===== src/rtl/cozy_regdump.sv =====
// cozy_regdump: serialises a register-file range as a framed byte stream
// (header 0xA5, hi/lo bytes per register, XOR checksum) over valid/ready.
module cozy_regdump #(
   parameter int FIRST_REG = 1,
   parameter int LAST_REG  = 15
) (
   input  logic        clk,
   input  logic        rst_n,
   input  logic        start,
   output logic        busy,
   output logic [3:0]  rf_sel,
   input  logic [15:0] rf_data,
   output logic [7:0]  out_data,
   output logic        out_valid,
   input  logic        out_ready,
   output logic        done
);
   typedef enum logic [2:0] {IDLE, HDR, HI, LO, SUM} state_t;
   localparam logic [3:0] FIRST = 4'(FIRST_REG);
   localparam logic [3:0] LAST  = 4'(LAST_REG);
   state_t      state, state_nxt;
   logic [15:0] word, word_nxt;
   logic [7:0]  sum, sum_nxt, data_nxt;
   logic [3:0]  sel_nxt;
   logic        last, last_nxt, done_nxt, xfer;
   assign xfer = out_valid & out_ready;
   always_ff @(posedge clk or negedge rst_n) begin
      if (!rst_n) begin
         state     <= IDLE;
         word      <= '0;
         sum       <= '0;
         out_data  <= '0;
         rf_sel    <= '0;
         last      <= 1'b0;
         done      <= 1'b0;
         busy      <= 1'b0;
         out_valid <= 1'b0;
      end else begin
         state     <= state_nxt;
         word      <= word_nxt;
         sum       <= sum_nxt;
         out_data  <= data_nxt;
         rf_sel    <= sel_nxt;
         last      <= last_nxt;
         done      <= done_nxt;
         busy      <= state_nxt != IDLE;
         out_valid <= state_nxt != IDLE;
      end
   end
   // out_data is registered, so each transfer preloads the byte for the next state
   always_comb begin
      state_nxt = state;
      word_nxt  = word;
      sum_nxt   = sum;
      data_nxt  = out_data;
      sel_nxt   = rf_sel;
      last_nxt  = last;
      done_nxt  = 1'b0;
      case (state)
         IDLE: if (start) begin
            state_nxt = HDR;
            sel_nxt   = FIRST;
            sum_nxt   = 8'hA5;
            data_nxt  = 8'hA5;
         end
         HDR: if (xfer) begin
            state_nxt = HI;
            word_nxt  = rf_data;
            last_nxt  = rf_sel == LAST;
            sel_nxt   = rf_sel + 4'd1;
            data_nxt  = rf_data[15:8];
         end
         HI: if (xfer) begin
            state_nxt = LO;
            sum_nxt   = sum ^ word[15:8];
            data_nxt  = word[7:0];
         end
         LO: if (xfer) begin
            sum_nxt   = sum ^ word[7:0];
            state_nxt = last ? SUM : HI;
            data_nxt  = last ? (sum ^ word[7:0]) : rf_data[15:8];
            word_nxt  = last ? word : rf_data;
            last_nxt  = last ? last : rf_sel == LAST;
            sel_nxt   = last ? rf_sel : rf_sel + 4'd1;
         end
         SUM: if (xfer) begin
            state_nxt = IDLE;
            done_nxt  = 1'b1;
            sel_nxt   = '0;
            data_nxt  = '0;
         end
         default: state_nxt = IDLE;
      endcase
   end
endmodule


===== config.mk =====
export PLATFORM = asap7
export DESIGN_NAME = cozy_regdump
export DESIGN_NICKNAME = d
export VERILOG_FILES = /design/src/rtl/cozy_regdump.sv
export SDC_FILE = /design/constraint.sdc
export NUM_CORES = 1
export LEC_CHECK = 0
export BUFFER_PORTS_ARGS = -buffer_cell BUFx2_ASAP7_75t_R
export CAP_MARGIN = 40
export CORE_MARGIN = 1.5
export CORE_UTILIZATION = 53
export CORNER = BC
export DETAILED_ROUTE_END_ITERATION = 6
export GPL_ROUTABILITY_DRIVEN = 1
export HOLD_SLACK_MARGIN = 2.0
export PLACE_DENSITY = 0.78
export SLEW_MARGIN = 20
export SYNTH_ARGS = -nofsm -noshare
export SYNTH_HDL_FRONTEND = slang
export SYNTH_SLANG_ARGS = --single-unit
export TNS_END_PERCENT = 100

===== constraint.sdc =====
# times in ps, capacitances in fF
create_clock -name clk -period 161 [get_ports clk]
set_input_delay 24.15 -clock clk [delete_from_list [all_inputs] [get_ports clk]]
set_output_delay 24.15 -clock clk [all_outputs]
set_load 1 [all_outputs]

===== asap7_excerpts/config.mk =====
# Excerpt of asap7/config.mk
# A value set with ?= is a default, which the design's own settings replace.
export DONT_USE_CELLS          = *x1p*_ASAP7* *xp*_ASAP7*
export DONT_USE_CELLS          += SDF* ICG*
export MIN_ROUTING_LAYER       ?= M2
export MIN_CLK_ROUTING_LAYER   ?= M4
export MAX_ROUTING_LAYER       ?= M7

===== asap7_excerpts/tech.lef =====
# Excerpt of asap7/lef/asap7_tech_1x_201209.lef
LAYER M1
  TYPE ROUTING ;
  DIRECTION VERTICAL ;
  PITCH 0.036 ;
  WIDTH 0.018 ;
END M1
LAYER M2
  TYPE ROUTING ;
  DIRECTION HORIZONTAL ;
  WIDTH 0.018 ;
  PITCH 0.045 0.036 ;
END M2
LAYER M3
  TYPE ROUTING ;
  DIRECTION VERTICAL ;
  PITCH 0.036 ;
  WIDTH 0.018 ;
END M3
LAYER M4
  TYPE ROUTING ;
  DIRECTION HORIZONTAL ;
  PITCH 0.048 ;
  WIDTH 0.024 ;
END M4
LAYER M5
  TYPE ROUTING ;
  DIRECTION VERTICAL ;
  PITCH 0.048 ;
  WIDTH 0.024 ;
END M5
LAYER M6
  TYPE ROUTING ;
  DIRECTION HORIZONTAL ;
  PITCH 0.064 ;
  WIDTH 0.032 ;
END M6
LAYER M7
  TYPE ROUTING ;
  DIRECTION VERTICAL ;
  PITCH 0.064 ;
  WIDTH 0.032 ;
  TYPE ROUTING ;
  DIRECTION VERTICAL ;
END M7
# Excerpt of asap7/lef/asap7sc7p5t_28_R_1x_220121a.lef
SITE asap7sc7p5t
  CLASS CORE ;
  SIZE 0.054 BY 0.270 ;
END asap7sc7p5t

===== asap7_excerpts/setRC.tcl =====
# Excerpt of asap7/setRC.tcl
# Resistance in kohm and capacitance in fF, per um of wire. Final timing uses extracted values instead.
set_layer_rc -layer M2 -resistance 4.62311E-02 -capacitance 1.84542E-01
set_layer_rc -layer M3 -resistance 3.63251E-02 -capacitance 1.53955E-01
set_layer_rc -layer M4 -resistance 2.03083E-02 -capacitance 1.89434E-01
set_layer_rc -layer M5 -resistance 1.93005E-02 -capacitance 1.71593E-01
set_layer_rc -layer M6 -resistance 1.18619E-02 -capacitance 1.76146E-01
set_layer_rc -layer M7 -resistance 1.25311E-02 -capacitance 1.47030E-01
set_wire_rc -signal -resistance 3.23151E-02 -capacitance 1.73323E-01
set_wire_rc -clock -resistance 5.13971E-02 -capacitance 1.44549E-01

===== asap7_excerpts/cells.lib =====
/* An excerpt, not the whole library; the values are those that the flow read. It holds, for a
   selection of cell families, the type with the most total area after synthesis of the first run.
   It also covers part of the worst setup path after synthesis of the first run. Some of that path's
   arcs have their delay table, in full. The other tables are samples, cut to their first index
   points. All files have the units and conditions of the first. Everything else is left out. */
/* asap7/lib/NLDM/asap7sc7p5t_AO_RVT_FF_nldm_211120.lib.gz */
library (asap7sc7p5t_AO_RVT_FF_nldm_211120) {
  delay_model : table_lookup;
  capacitive_load_unit (1,ff);
  leakage_power_unit : "1pW";
  time_unit : "1ps";
  voltage_unit : "1V";
  input_threshold_pct_fall : 50;
  input_threshold_pct_rise : 50;
  nom_temperature : 0;
  nom_voltage : 0.77;
  output_threshold_pct_fall : 50;
  output_threshold_pct_rise : 50;
  slew_lower_threshold_pct_fall : 10;
  slew_lower_threshold_pct_rise : 10;
  slew_upper_threshold_pct_fall : 90;
  slew_upper_threshold_pct_rise : 90;
  operating_conditions (PVT_0P77V_0C) {
    process : 1;
    temperature : 0;
    voltage : 0.77;
  }
  lu_table_template (delay_template_7x7_x1) {
    variable_1 : input_net_transition;
    variable_2 : total_output_net_capacitance;
  }
  cell (AO21x2_ASAP7_75t_R) {
    area : 0.10206;
    pin (Y) {
      direction : output;
      function : "(A1 * A2) + (B)";
      timing () {
        related_pin : "A2";
        timing_sense : positive_unate;
        timing_type : combinational;
        cell_rise (delay_template_7x7_x1) {
          index_1 ("5, 10, 20, 40, 80, 160, 320");
          index_2 ("1.44, 2.88, 5.76, 11.52, 23.04, 46.08, 92.16");
          values ( \
            "15.0702, 17.6039, 21.9583, 29.8937, 45.2308, 75.6512, 136.405", \
            "16.5757, 19.0694, 23.4483, 31.4018, 46.6684, 77.0979, 137.851", \
            "19.1779, 21.6981, 26.057, 33.9967, 49.3432, 79.7698, 140.532", \
            "22.9414, 25.502, 29.9545, 37.9342, 53.3079, 83.7399, 144.506", \
            "27.7747, 30.4032, 34.8592, 42.9282, 58.3882, 88.8906, 149.673", \
            "33.9105, 36.7729, 41.346, 49.4267, 64.6809, 95.2484, 156.081", \
            "41.2104, 44.4412, 49.3897, 57.6921, 73.0892, 103.37, 164.332" \
          );
        }
      }
    }
    pin (A1) {
      direction : input;
      capacitance : 0.619635;
    }
    pin (A2) {
      direction : input;
      capacitance : 0.635558;
    }
    pin (B) {
      direction : input;
      capacitance : 0.635811;
    }
  }
  cell (AO221x1_ASAP7_75t_R) {
    area : 0.1458;
    leakage_power () {
      value : 77.6341;
    }
    pin (Y) {
      direction : output;
      function : "(A1 * A2) + (B1 * B2) + (C)";
    }
    pin (A1) {
      direction : input;
      capacitance : 0.524398;
    }
    pin (A2) {
      direction : input;
      capacitance : 0.490212;
    }
    pin (B1) {
      direction : input;
      capacitance : 0.570435;
    }
    pin (B2) {
      direction : input;
      capacitance : 0.537586;
    }
    pin (C) {
      direction : input;
      capacitance : 0.534412;
    }
  }
}
/* asap7/lib/NLDM/asap7sc7p5t_OA_RVT_FF_nldm_211120.lib.gz */
library (asap7sc7p5t_OA_RVT_FF_nldm_211120) {
  cell (OA21x2_ASAP7_75t_R) {
    area : 0.10206;
    leakage_power () {
      value : 118.393;
    }
    pin (Y) {
      direction : output;
      function : "(A1 * B) + (A2 * B)";
    }
    pin (A1) {
      direction : input;
      capacitance : 0.618357;
    }
    pin (A2) {
      direction : input;
      capacitance : 0.64849;
    }
    pin (B) {
      direction : input;
      capacitance : 0.636321;
    }
  }
}
/* asap7/lib/NLDM/asap7sc7p5t_SIMPLE_RVT_FF_nldm_211120.lib.gz */
library (asap7sc7p5t_SIMPLE_RVT_FF_nldm_250407) {
  lu_table_template (delay_template_7x7) {
    variable_1 : input_net_transition;
    variable_2 : total_output_net_capacitance;
  }
  cell (AND2x4_ASAP7_75t_R) {
    area : 0.1458;
    pin (Y) {
      direction : output;
      function : "(A * B)";
      timing () {
        related_pin : "A";
        timing_sense : positive_unate;
        timing_type : combinational;
        cell_rise (delay_template_7x7) {
          index_1 ("5, 10, 20, 40, 80, 160, 320");
          index_2 ("2.88, 5.76, 11.52, 23.04, 46.08, 92.16, 184.32");
          values ( \
            "14.1591, 16.6576, 20.9702, 28.8884, 44.2646, 74.8238, 135.855", \
            "15.1338, 17.6328, 21.9474, 29.8748, 45.2522, 75.8174, 136.846", \
            "16.8354, 19.3491, 23.6948, 31.6259, 47.0055, 77.5706, 138.591", \
            "19.2631, 21.8257, 26.2379, 34.2473, 49.6735, 80.2376, 141.254", \
            "22.5092, 25.1424, 29.6168, 37.6645, 53.1453, 83.7773, 144.788", \
            "26.2042, 29.0096, 33.6181, 41.7608, 57.2003, 87.833, 148.959", \
            "29.3374, 32.5218, 37.4749, 45.8641, 61.4765, 92.1453, 153.268" \
          );
        }
      }
    }
    pin (A) {
      direction : input;
      capacitance : 1.12829;
    }
    pin (B) {
      direction : input;
      capacitance : 1.0873;
    }
  }
}
/* asap7/lib/NLDM/asap7sc7p5t_SEQ_RVT_FF_nldm_220123.lib */
library (asap7sc7p5t_SEQ_RVT_FF_nldm_220123) {
  power_lut_template (passive_power_template_7x1) {
    variable_1 : input_transition_time;
  }
  cell (DFFASRHQNx1_ASAP7_75t_R) {
    area : 0.37908;
    leakage_power () {
      value : 190.671;
    }
    pin (QN) {
      direction : output;
      function : "IQN";
    }
    pin (CLK) {
      direction : input;
      capacitance : 0.503152;
      internal_power () {
        when : "(!D * !RESETN * !SETN * !QN)";
        rise_power (passive_power_template_7x1) {
          index_1 ("5, 10");
          values ( \
            "0.3345, 0.32966" \
          );
        }
      }
    }
    pin (D) {
      direction : input;
      capacitance : 0.623429;
    }
    pin (RESETN) {
      direction : input;
      capacitance : 0.802909;
    }
    pin (SETN) {
      direction : input;
      capacitance : 1.16446;
    }
    ff (IQN,IQNN) {
      clear : "!SETN";
      clocked_on : "CLK";
      next_state : "!D";
      preset : "!RESETN";
    }
  }
}

Word level (Yosys, flattened, before mapping)
Index checks and enable logic that the tools add are counted.
Widths: inputs -> output; s select.

operators by class
  $add $sub $neg = 1
  multiplexer cells = 33
  bitwise logic cells = 3
  order comparisons = 0
  equal/unequal tests = 11
  divide/modulo/power cells = 0
  shift-type cells = 0
  reductions and logical operators = 11
  multipliers = 0

operators by type and width
  kind                 count
  $mux 8               8
  $mux 16              3
  $pmux 8 s5           1
  $pmux 16 s2          1
  $pmux 8 s3           1
  $mux 4               5
  $mux 3               6
  $pmux 4 s4           1
  $xor 8x8->8          2
  $pmux 3 s5           1
  $ne 2x2->1 const B   6
  $reduce_and 6->1     2
  $reduce_and 4->1     2
  $eq 3x2->1 const B   2
  $reduce_bool 3->1    2
  $mux 1               5
  $reduce_bool 5->1    1
  $add 4x1->4 const B  1
  $eq 4x4->1 const B   1
  $reduce_bool 4->1    1
  $eq 3x1->1 const B   1
  $eq 3x3->1 const B   1
  $logic_not 3->1      1
  $reduce_and 3->1     1
  other kinds (3)      3

storage, ports and cells
  input bits = 20
  memories kept = 0
  bits in latches = 0
  word-level logic and storage cells = 67
  output and inout port bits = 15
  memory bits (read-only) = 0
  register bits = 42
  RAM bits = 0

Longest topological paths before layout
Gate-level depths: netlist of the first run.

  depth after elaboration = 4
  gate-level depth with buffers = 7
  gate-level depth less buffers = 5

Least setup slack after synthesis of the first run
No wires, ideal clock.

  path type = reg-to-reg
  start point = register state[0]
  end point = register word[10]
  library setup time = 14.6 ps
  stages on the path, launching flop included = 8
  path buffers = 3
  setup slack = -12.7 ps
  data arrival time = 159.0 ps
  cells stage by stage = DFFASRHQNx1 BUFx6f INVx3 AND2x4 AND3x1 BUFx6f BUFx6f AO21x2

on the way
  word-level cells in the longest chain between the ends = 3

ends and longest elaborated chain
  item                                                                     RTL line  text
  start: declaration                                                       21        state_t state, state_nxt;
  start signal: assignment                                                 39        state <= state_nxt;
  $eq 3x1->1 / $eq 3x2->1 (equally long branches)                          59        case (state)
  $ne 2x2->1 (no source line) / $reduce_bool 2->1 (equally long branches)  n/a
  $reduce_and 4->1 (no source line)                                        n/a
  end signal: assignment                                                   40        word <= word_nxt;
  end: declaration                                                         22        logic [15:0] word, word_nxt;

Parallel ways exist; a longest one is shown, timed or not.
A chain may end at the register's enable or synchronous reset.

Final worst setup path of the first run
  start point = register state[2]
  end point = register out_data[0]

on the way
  word-level cells in the longest chain between the ends = 3

ends and longest elaborated chain
  item                                                                     RTL line  text
  $eq 3x3->1, or another cell as far along                                 59
  $reduce_bool 5->1 (no source line) / $ne 2x2->1 (equally long branches)  n/a
  $reduce_and 6->1 (no source line)                                        n/a
  end signal: assignment                                                   42        out_data <= data_nxt;
  end: declaration                                                         13        output logic [7:0] out_data,

Parallel ways exist; a longest one is shown, timed or not.

Cells and area after synthesis of the first run, for the excerpt's cell types
instances and area
  library cell                   count  total area (um^2)
  DFFASRHQNx1                    42     15.921
  AO221x1                        16     2.333
  OA21x2                         15     1.531
  AO21x2                         11     1.123
  AND2x4                         1      0.146
  types not in the excerpt (34)  169    16.680
  all cells                      254    37.733

Slew, load and delay along the worst setup path after synthesis of the first run
No wires, ideal clock.

launch
  path type = reg-to-reg
  launch clock arrival = 0.0 ps

arc by arc
  library cell  timing arc  transitions   input slew (ps)  fanout  load capacitance (fF)  arc delay (ps)  arrival at the output (ps)
  DFFASRHQNx1   CLK to QN   rise to fall  0.0              1       1.33                   38.3            38.3
  BUFx6f        A to Y      fall to fall  18.3             9       8.52                   18.9            57.2
  INVx3         A to Y      fall to rise  10.9             8       5.44                   9.9             67.1
  AND2x4        A to Y      rise to rise  13.4             10      7.10                   19.2            86.3
  AND3x1        A to Y      rise to rise  14.5             2       2.42                   24.1            110.4
  BUFx6f        A to Y      rise to rise  18.9             10      8.70                   18.2            128.6
  BUFx6f        A to Y      rise to rise  12.3             10      6.35                   15.3            143.9
  AO21x2        A2 to Y     rise to rise  9.8              1       0.62                   15.1            159.0

at the end point
  data arrival time = 159.0 ps
  data required time = 146.4 ps
  setup slack = -12.7 ps

==> results of run 1 <==
[per-layer routing]
metal | up-vias | part of all wire | global-route usage
M7 | - | 0 | 0
M6 | 0 | 0 | 0
M5 | 0 | 0.034 | 0.0207
M4 | 24 | 0.10 | 0.0200
M3 | 202 | 0.50 | 0.151
M2 | 1566 | 0.36 | 0.169
M1 | 1101 | - | -
[power groups by stage]
| stage | combinational (mW) | clock (mW) | sequential [mW] |
|---|---|---|---|
| floorplan | 1.30 | 0 | 0.831 |
| global placement | 1.65 | 0 | 0.825 |
| detailed placement | 1.67 | 0 | 0.830 |
| CTS | 1.75 | 0.249 | 0.816 |
| global route | 1.85 | 0.260 | 0.825 |
| finish | 1.78 | 0.246 | 0.813 |
[worst max-delay path by stage]
stage	startpoint	end	slack (ps)	depth (start not counted)
after floorplan	state[1]	out_data[0]	-10	6
after global placement	state[0]	word[8]	-8	7
after detailed placement	state[0]	word[8]	-11	7
after CTS	state[2]	out_data[0]	-11	6
after global routing	state[2]	out_data[0]	-18	6
final	state[2]	out_data[0]	-13	6
[critical path, cell delays in order (launching register included)]
cell	delay [ps]
DFFASRHQNx1	50
BUFx6f	20
AND2x4	14
AO31x2	17
OA21x2	22
OA211x2	29
AOI21x1	9
[cell usage in the layout (no fill, tap or decap), types with 5 or more instances in the layout]
master,count
AND2x2,11
AND3x1,9
AO21x1,15
AO21x2,12
AO221x1,16
AOI21x1,7
BUFx2,53
BUFx3,33
BUFx6f,10
DFFASRHQNx1,42
INVx1,21
NAND2x1,14
NOR2x1,12
OA211x2,5
OA21x2,15
OAI21x1,9
TIEHIx1,42
[repair_timing]
item                                    in CTS  in global routing
setup buffers                                4                  1
endpoints found under the hold margin       13                  0
gates resized for setup                     11                  7
endpoints found under the setup margin      38                 41
hold buffers                                13                  0
pin swaps                                    7                  0
cloned                                       3                  0
[metrics by stage]
| step | util | TNS, ps | worst slack, ps |
|---|---|---|---|
| after CTS | 0.709 | -236 | -11.3 |
| after global routing | 0.713 | -462 | -17.6 |
| final | 0.713 | -315 | -13.2 |
| after detailed placement | 0.671 | -249 | -11.0 |
| after floorplan | - | -192 | -10.3 |
| after global placement | 0.671 | -188 | -8.12 |
[synth_stat cells (2+ instances only)]
cell / instances
NOR2x1: 14
AO21x2: 11
BUFx6f: 7
BUFx2: 6
OAI22x1: 4
OR4x1: 2
AO32x1: 2
XNOR2x2: 4
AO22x1: 4
AND2x2: 12
DFFASRHQNx1: 42
AOI21x1: 7
BUFx3: 2
OA21x2: 15
OA211x2: 5
INVx2: 2
XOR2x2: 4
OR3x1: 5
AO21x1: 16
INVx1: 22
OAI21x1: 9
AND3x1: 11
NAND2x1: 14
OA22x2: 4
AO221x1: 16
[cell families after synthesis]
family                    share of synthesized area
AOI/OAI and AO/OA                             0.306
xor gates and xnor gates                     0.0340
buffers and inverters                        0.0862
DFF                                           0.422
other                                       0.00116
and+or+nand+nor                               0.151
[flip-flops by register name, summed over array words and instances (netlist names)]
signal	cells
done	1
last	1
out_data	8
out_valid	1
rf_sel	4
state	3
sum	8
word	16
[final cells by class]
| cell class | instances | area, sq um | share of cell area |
|---|---|---|---|
| inverters | 26 | 1.34 | 0.0276 |
| clock buffers | 8 | 0.846 | 0.0174 |
| well taps | 60 | 1.75 | 0.0360 |
| repair buffers | 91 | 7.89 | 0.162 |
| multi-input cells | 169 | 19.1 | 0.392 |
| flip-flops and latches | 42 | 15.9 | 0.327 |
| tie cells | 42 | 1.84 | 0.0378 |
==> summary.md, run 1 <==
| Metric | Value |
|---|---|
| Vias in the first global route | `2618` |
| Pwr Total | `2.84 mW` |
| Routed vias | `2893` |
| Via/cell ratio | `6.61` |
| Drt drc | `0` |
| Area after DPL | `45.8 sq um` |
| Worst setup SP type | `flop` |
| Maximum vdd ir drop | `14300 uV` |
| M4 routed WL | `82 microns` |
| Max-cap violations | `0` |
| Syn. warnings | `1` |
| Failing checks | `negative setup slack` |
| CTS root buf | `BUFx2` |
| Setup violators final | `37` |
| Placed Cells | `409` |
| Critical Path RT | `189 ps` |
| Dominant cell type by area after synthesis | `DFFASRHQNx1` |
| First-pass GRT wire length | `1280 microns` |
| Post-synth cell types | `39` |
| Post-Synthesis Cells | `254` |
| Max Freq | `5740 MHz` |
| GRT Overall Usage | `0.0741` |
| Die width | `11.4 microns` |
| Min-Delay Startpoint | `rf_data[3]` |
| 1st-iter DRT viols | `62` |
| Fin Hold WS | `5.22 ps` |
| Final Skew | `3.69 ps` |
| Wire length per cell | `1.82 microns` |
| H-tree lvl count | `2` |
| Total CTS buffers | `5` |
| Detailed-route wire length | `799 microns` |
| Num rows | `30` |
| Clock latency reported for the late side of the worst-skew pair | `40 ps` |
| Sinks on Clock Net | `42` |
| GP Congestion | `0.586` |
| Critical path endpoint category | `flop` |
| CTS max path bufs | `2` |
| Ratio of cells with drive above 1 in the final layout | `0.458` |
| Non-filler cells, final | `438` |
| Crit-path max FO | `7` |
| Detailed-routing wirelength on M2 | `290 microns` |
| Cell Int Power | `1.76 mW` |
| Fin. max-slew vios | `0` |
| Worst-case reg-to-reg path depth | `6` |
| Total grt overflow | `0` |
| Worst EP arrival | `202 ps` |
| Sequential fraction of the synthesis area | `0.422` |
| Synthesized area | `37.7 sq um` |
| Setup CP Type | `reg2reg` |
| R2R Path End | `out_data[0]` |
| M3 WL post-DR | `399 microns` |
| Clock transition at path regs | `28 ps` |
| Post-layout worst setup margin | `-13.2 ps` |
| Dpl hpwl | `588 microns` |
| Finished Cell Area | `48.7 sq um` |
| Sequential power share | `0.286` |
| Area grow syn2layout | `28.9%` |
| Slew margin rel. | `0.572` |
| Async S/R FF share, synth | `1.00` |
| Pwr/cell area | `58400 mW/mm^2` |
| First-pass iteration count of the detailed router | `4` |
| I/O Pins | `35` |
| RSZ-0062 raised after global routing | `true` |
| Largest net degree at the start of global routing | `43` |
| Post-DRT Antenna Nets | `0` |
| Ant. Diodes | `0` |
| Nets | `397` |
| Hold Vio Cnt, Final | `0` |
| Most common flop cell mapped by yosys | `DFFASRHQNx1` |
| Synth area leaders | `DFFASRHQNx1 42%, AO221x1 6.2%, OA21x2 4.1%` |
| Initial cell density of the core | `0.553` |
| Filler cell count | `359` |
| Clk pwr share | `0.087` |
| Endpoint, Worst Hold | `word[3]` |
| Switching pwr | `1.08 mW` |
| Seq cells post-synth | `42` |
| Leak pwr | `25.4 nW` |
| PortBufs | `34` |
| Final min period | `174 ps` |
| CTS tree | `built` |
| Status | `complete, but fails checks` |
| Die height | `11.4 microns` |
| Core region area | `68.2 sq um` |
| Hold Crit Class | `in2reg` |
| Worst Hold Depth | `3` |
| Period utilization | `1.08` |
| Die footprint | `131 sq um` |
| Sw Ratio | `0.382` |
| Worst slew pin tran | `137 ps` |
| Combinational share of power | `0.627` |
| R2R setup slack | `-13 ps` |
| Worst r2r src | `state[2]` |
| Mean Syn Cell Area | `0.149 sq um` |
| Yosys top cell area share | `0.422` |
(Power assumes the default switching activity.)
==> run 2, diff against run 1 <==
- CORE_ASPECT_RATIO: not set -> 1.1
==> summary.md, run 2 (same netlist as run 1, synthesis figures left out) <==
| Metric | Value |
|---|---|
| Crit-path max FO | `6` |
| Multi-input gate area | `20.1 sq um` |
| Period utilization | `1.14` |
| Status | `complete, but fails checks` |
| RSZ-0062 raised after global routing | `true` |
| Commonest non-fill, non-tap cell in the layout | `BUFx2` |
| Buf/Inv on CP | `3` |
| GP Congestion | `0.544` |
| Area after DPL | `45.8 sq um` |
| Pwr/cell area | `58100 mW/mm^2` |
| PortBufs | `34` |
| Slew margin rel. | `0.867` |
| Fin. max-slew vios | `0` |
| Hold Vio Cnt, Final | `0` |
| CTS tree | `built` |
| Cell Int Power | `1.83 mW` |
| Total CTS buffers | `5` |
| Largest net degree at the start of global routing | `24` |
| Sequential power share | `0.280` |
| Num rows | `32` |
| Switching pwr | `1.12 mW` |
| Via/cell ratio | `6.64` |
| Min-Delay Startpoint | `rf_data[6]` |
| Most frequent cells in the layout | `57 x BUFx2, 42 x DFFASRHQNx1, 42 x TIEHIx1, 28 x BUFx3, 21 x INVx1` |
| Pwr Total | `2.95 mW` |
| Max-cap violations | `0` |
| CTS root buf | `BUFx2` |
| Worst Hold Depth | `3` |
| Final Skew | `3.87 ps` |
| Sinks on Clock Net | `42` |
| Die width | `11.0 microns` |
| Vias in the first global route | `2816` |
| Drt drc | `0` |
| Filler cell count | `334` |
| Failing checks | `negative setup slack` |
| Setup violators final | `39` |
| Placed Cells | `410` |
| CP top delay family | `flip-flops` |
| Final min period | `183 ps` |
| Area grow syn2layout | `34.6%` |
| H-tree lvl count | `2` |
| Max reg flops | `16` |
| Worst EP arrival | `211 ps` |
| Fin Hold WS | `4.68 ps` |
| First-pass iteration count of the detailed router | `4` |
| Die footprint | `131 sq um` |
| Crit path max-delay cell type | `DFFASRHQNx1` |
| Ant. Diodes | `0` |
| Slowest cell delay on critical path | `53 ps` |
| Setup CP Type | `reg2reg` |
| Core region area | `69.1 sq um` |
| Wire length per cell | `1.87 microns` |
| Leak pwr | `27.3 nW` |
| Clock transition at path regs | `28 ps` |
| GRT Overall Usage | `0.0798` |
| First-pass GRT wire length | `1350 microns` |
| 1st-iter DRT viols | `89` |
| Critical Path RT | `189 ps` |
| Worst r2r src | `state[1]` |
| Ratio of cells with drive above 1 in the final layout | `0.469` |
| Critical path endpoint category | `flop` |
| Reg area | `15.9 sq um` |
| Worst setup SP type | `flop` |
| R2R setup slack | `-22 ps` |
| Nets | `407` |
| Endpoint, Worst Hold | `word[6]` |
| Clock latency reported for the late side of the worst-skew pair | `40 ps` |
| R2R Path End | `sum[6]` |
| Initial cell density of the core | `0.546` |
| Top flop regs | `word (16), out_data (8), sum (8)` |
| Hold Crit Class | `in2reg` |
| I/O Pins | `35` |
| Max Freq | `5470 MHz` |
| Clk pwr share | `0.084` |
| Die height | `11.9 microns` |
| Sw Ratio | `0.380` |
| Post-layout worst setup margin | `-21.9 ps` |
| Post-DRT Antenna Nets | `0` |
| Detailed-route wire length | `845 microns` |
| Dpl hpwl | `590 microns` |
| Most frequent CP cell | `OAI21x1` |
| Total grt overflow | `0` |
| Crit-path cells | `BUFx6f > INVx4 > AND3x4 > OAI21x1 > BUFx3 > OAI21x1 > OA21x2` |
| CTS max path bufs | `2` |
| Biggest register | `word` |
| Worst-case reg-to-reg path depth | `7` |
| Worst slew pin tran | `42.5 ps` |
| Finished Cell Area | `50.8 sq um` |
| Maximum vdd ir drop | `13500 uV` |
| Routed vias | `3002` |
| Non-filler cells, final | `452` |
| Combinational share of power | `0.636` |
-- run 2: cell types whose count changed in the layout (fill, tap and decap cells not counted), sizes merged --
cell,before,now
BUF,99,106
OAI21,9,10
AND3,13,15
-- run 2: how the worst max path moves through the flow --
stage                         from           to  slack, ps  cells after the start
final                     state[1]       sum[6]        -22                      7
after global routing      state[1]       sum[6]        -24                      7
after CTS                 state[0]  out_data[0]        -17                      6
after detailed placement  state[0]     word[10]        -19                      6
after floorplan           state[1]  out_data[0]        -10                      6
after global placement    state[1]       sum[4]        -16                      7
-- run 2: final cells by class --
cell class | instances | share of cell area
tie | 42 | 0.0362
multi-input combinational | 172 | 0.396
tap | 64 | 0.0367
sequential | 42 | 0.313
clock buffer | 8 | 0.0166
inverter | 26 | 0.0255
timing repair buffer | 98 | 0.176
-- run 2: power groups by stage --
stage               Combinational [mW]  Sequential, mW  Clock, mW
floorplan                         1.30           0.831          0
finish                            1.88           0.827      0.248
global route                      1.95           0.840      0.262
detailed placement                1.63           0.841          0
global placement                  1.61           0.837          0
CTS                               1.82           0.828      0.247
-- run 2: metrics by stage --
step	setup TNS, ps	utilization	setup WS [ps]
after global placement	-431	0.664	-16.0
after detailed placement	-544	0.664	-19.0
after global routing	-680	0.736	-23.8
after CTS	-457	0.725	-17.3
final	-566	0.736	-21.9
after floorplan	-192	-	-10.3
-- run 2: tightest hold or removal path: stages --
cell    delay (ps)
BUFx2           11
AND2x4          12
AO21x1          12
-- run 2: routing by layer --
| metal | track usage | routed length, microns | up-vias |
|---|---|---|---|
| M1 | - | - | 1127 |
| M2 | 0.174 | 293 | 1647 |
| M3 | 0.165 | 431 | 195 |
| M4 | 0.0189 | 80 | 33 |
| M5 | 0.0301 | 39 | 0 |
| M6 | 0 | 0 | 0 |
| M7 | 0 | 0 | - |
-- run 2: repair_timing --
item / 4_1_cts / 5_1_grt
cloned: 5 / 0
setup buffers: 9 / 4
pin swaps: 18 / 4
setup endpoints to repair: 38 / 42
hold buffers: 15 / 1
hold endpoints to repair: 31 / 1
resized for setup: 20 / 5
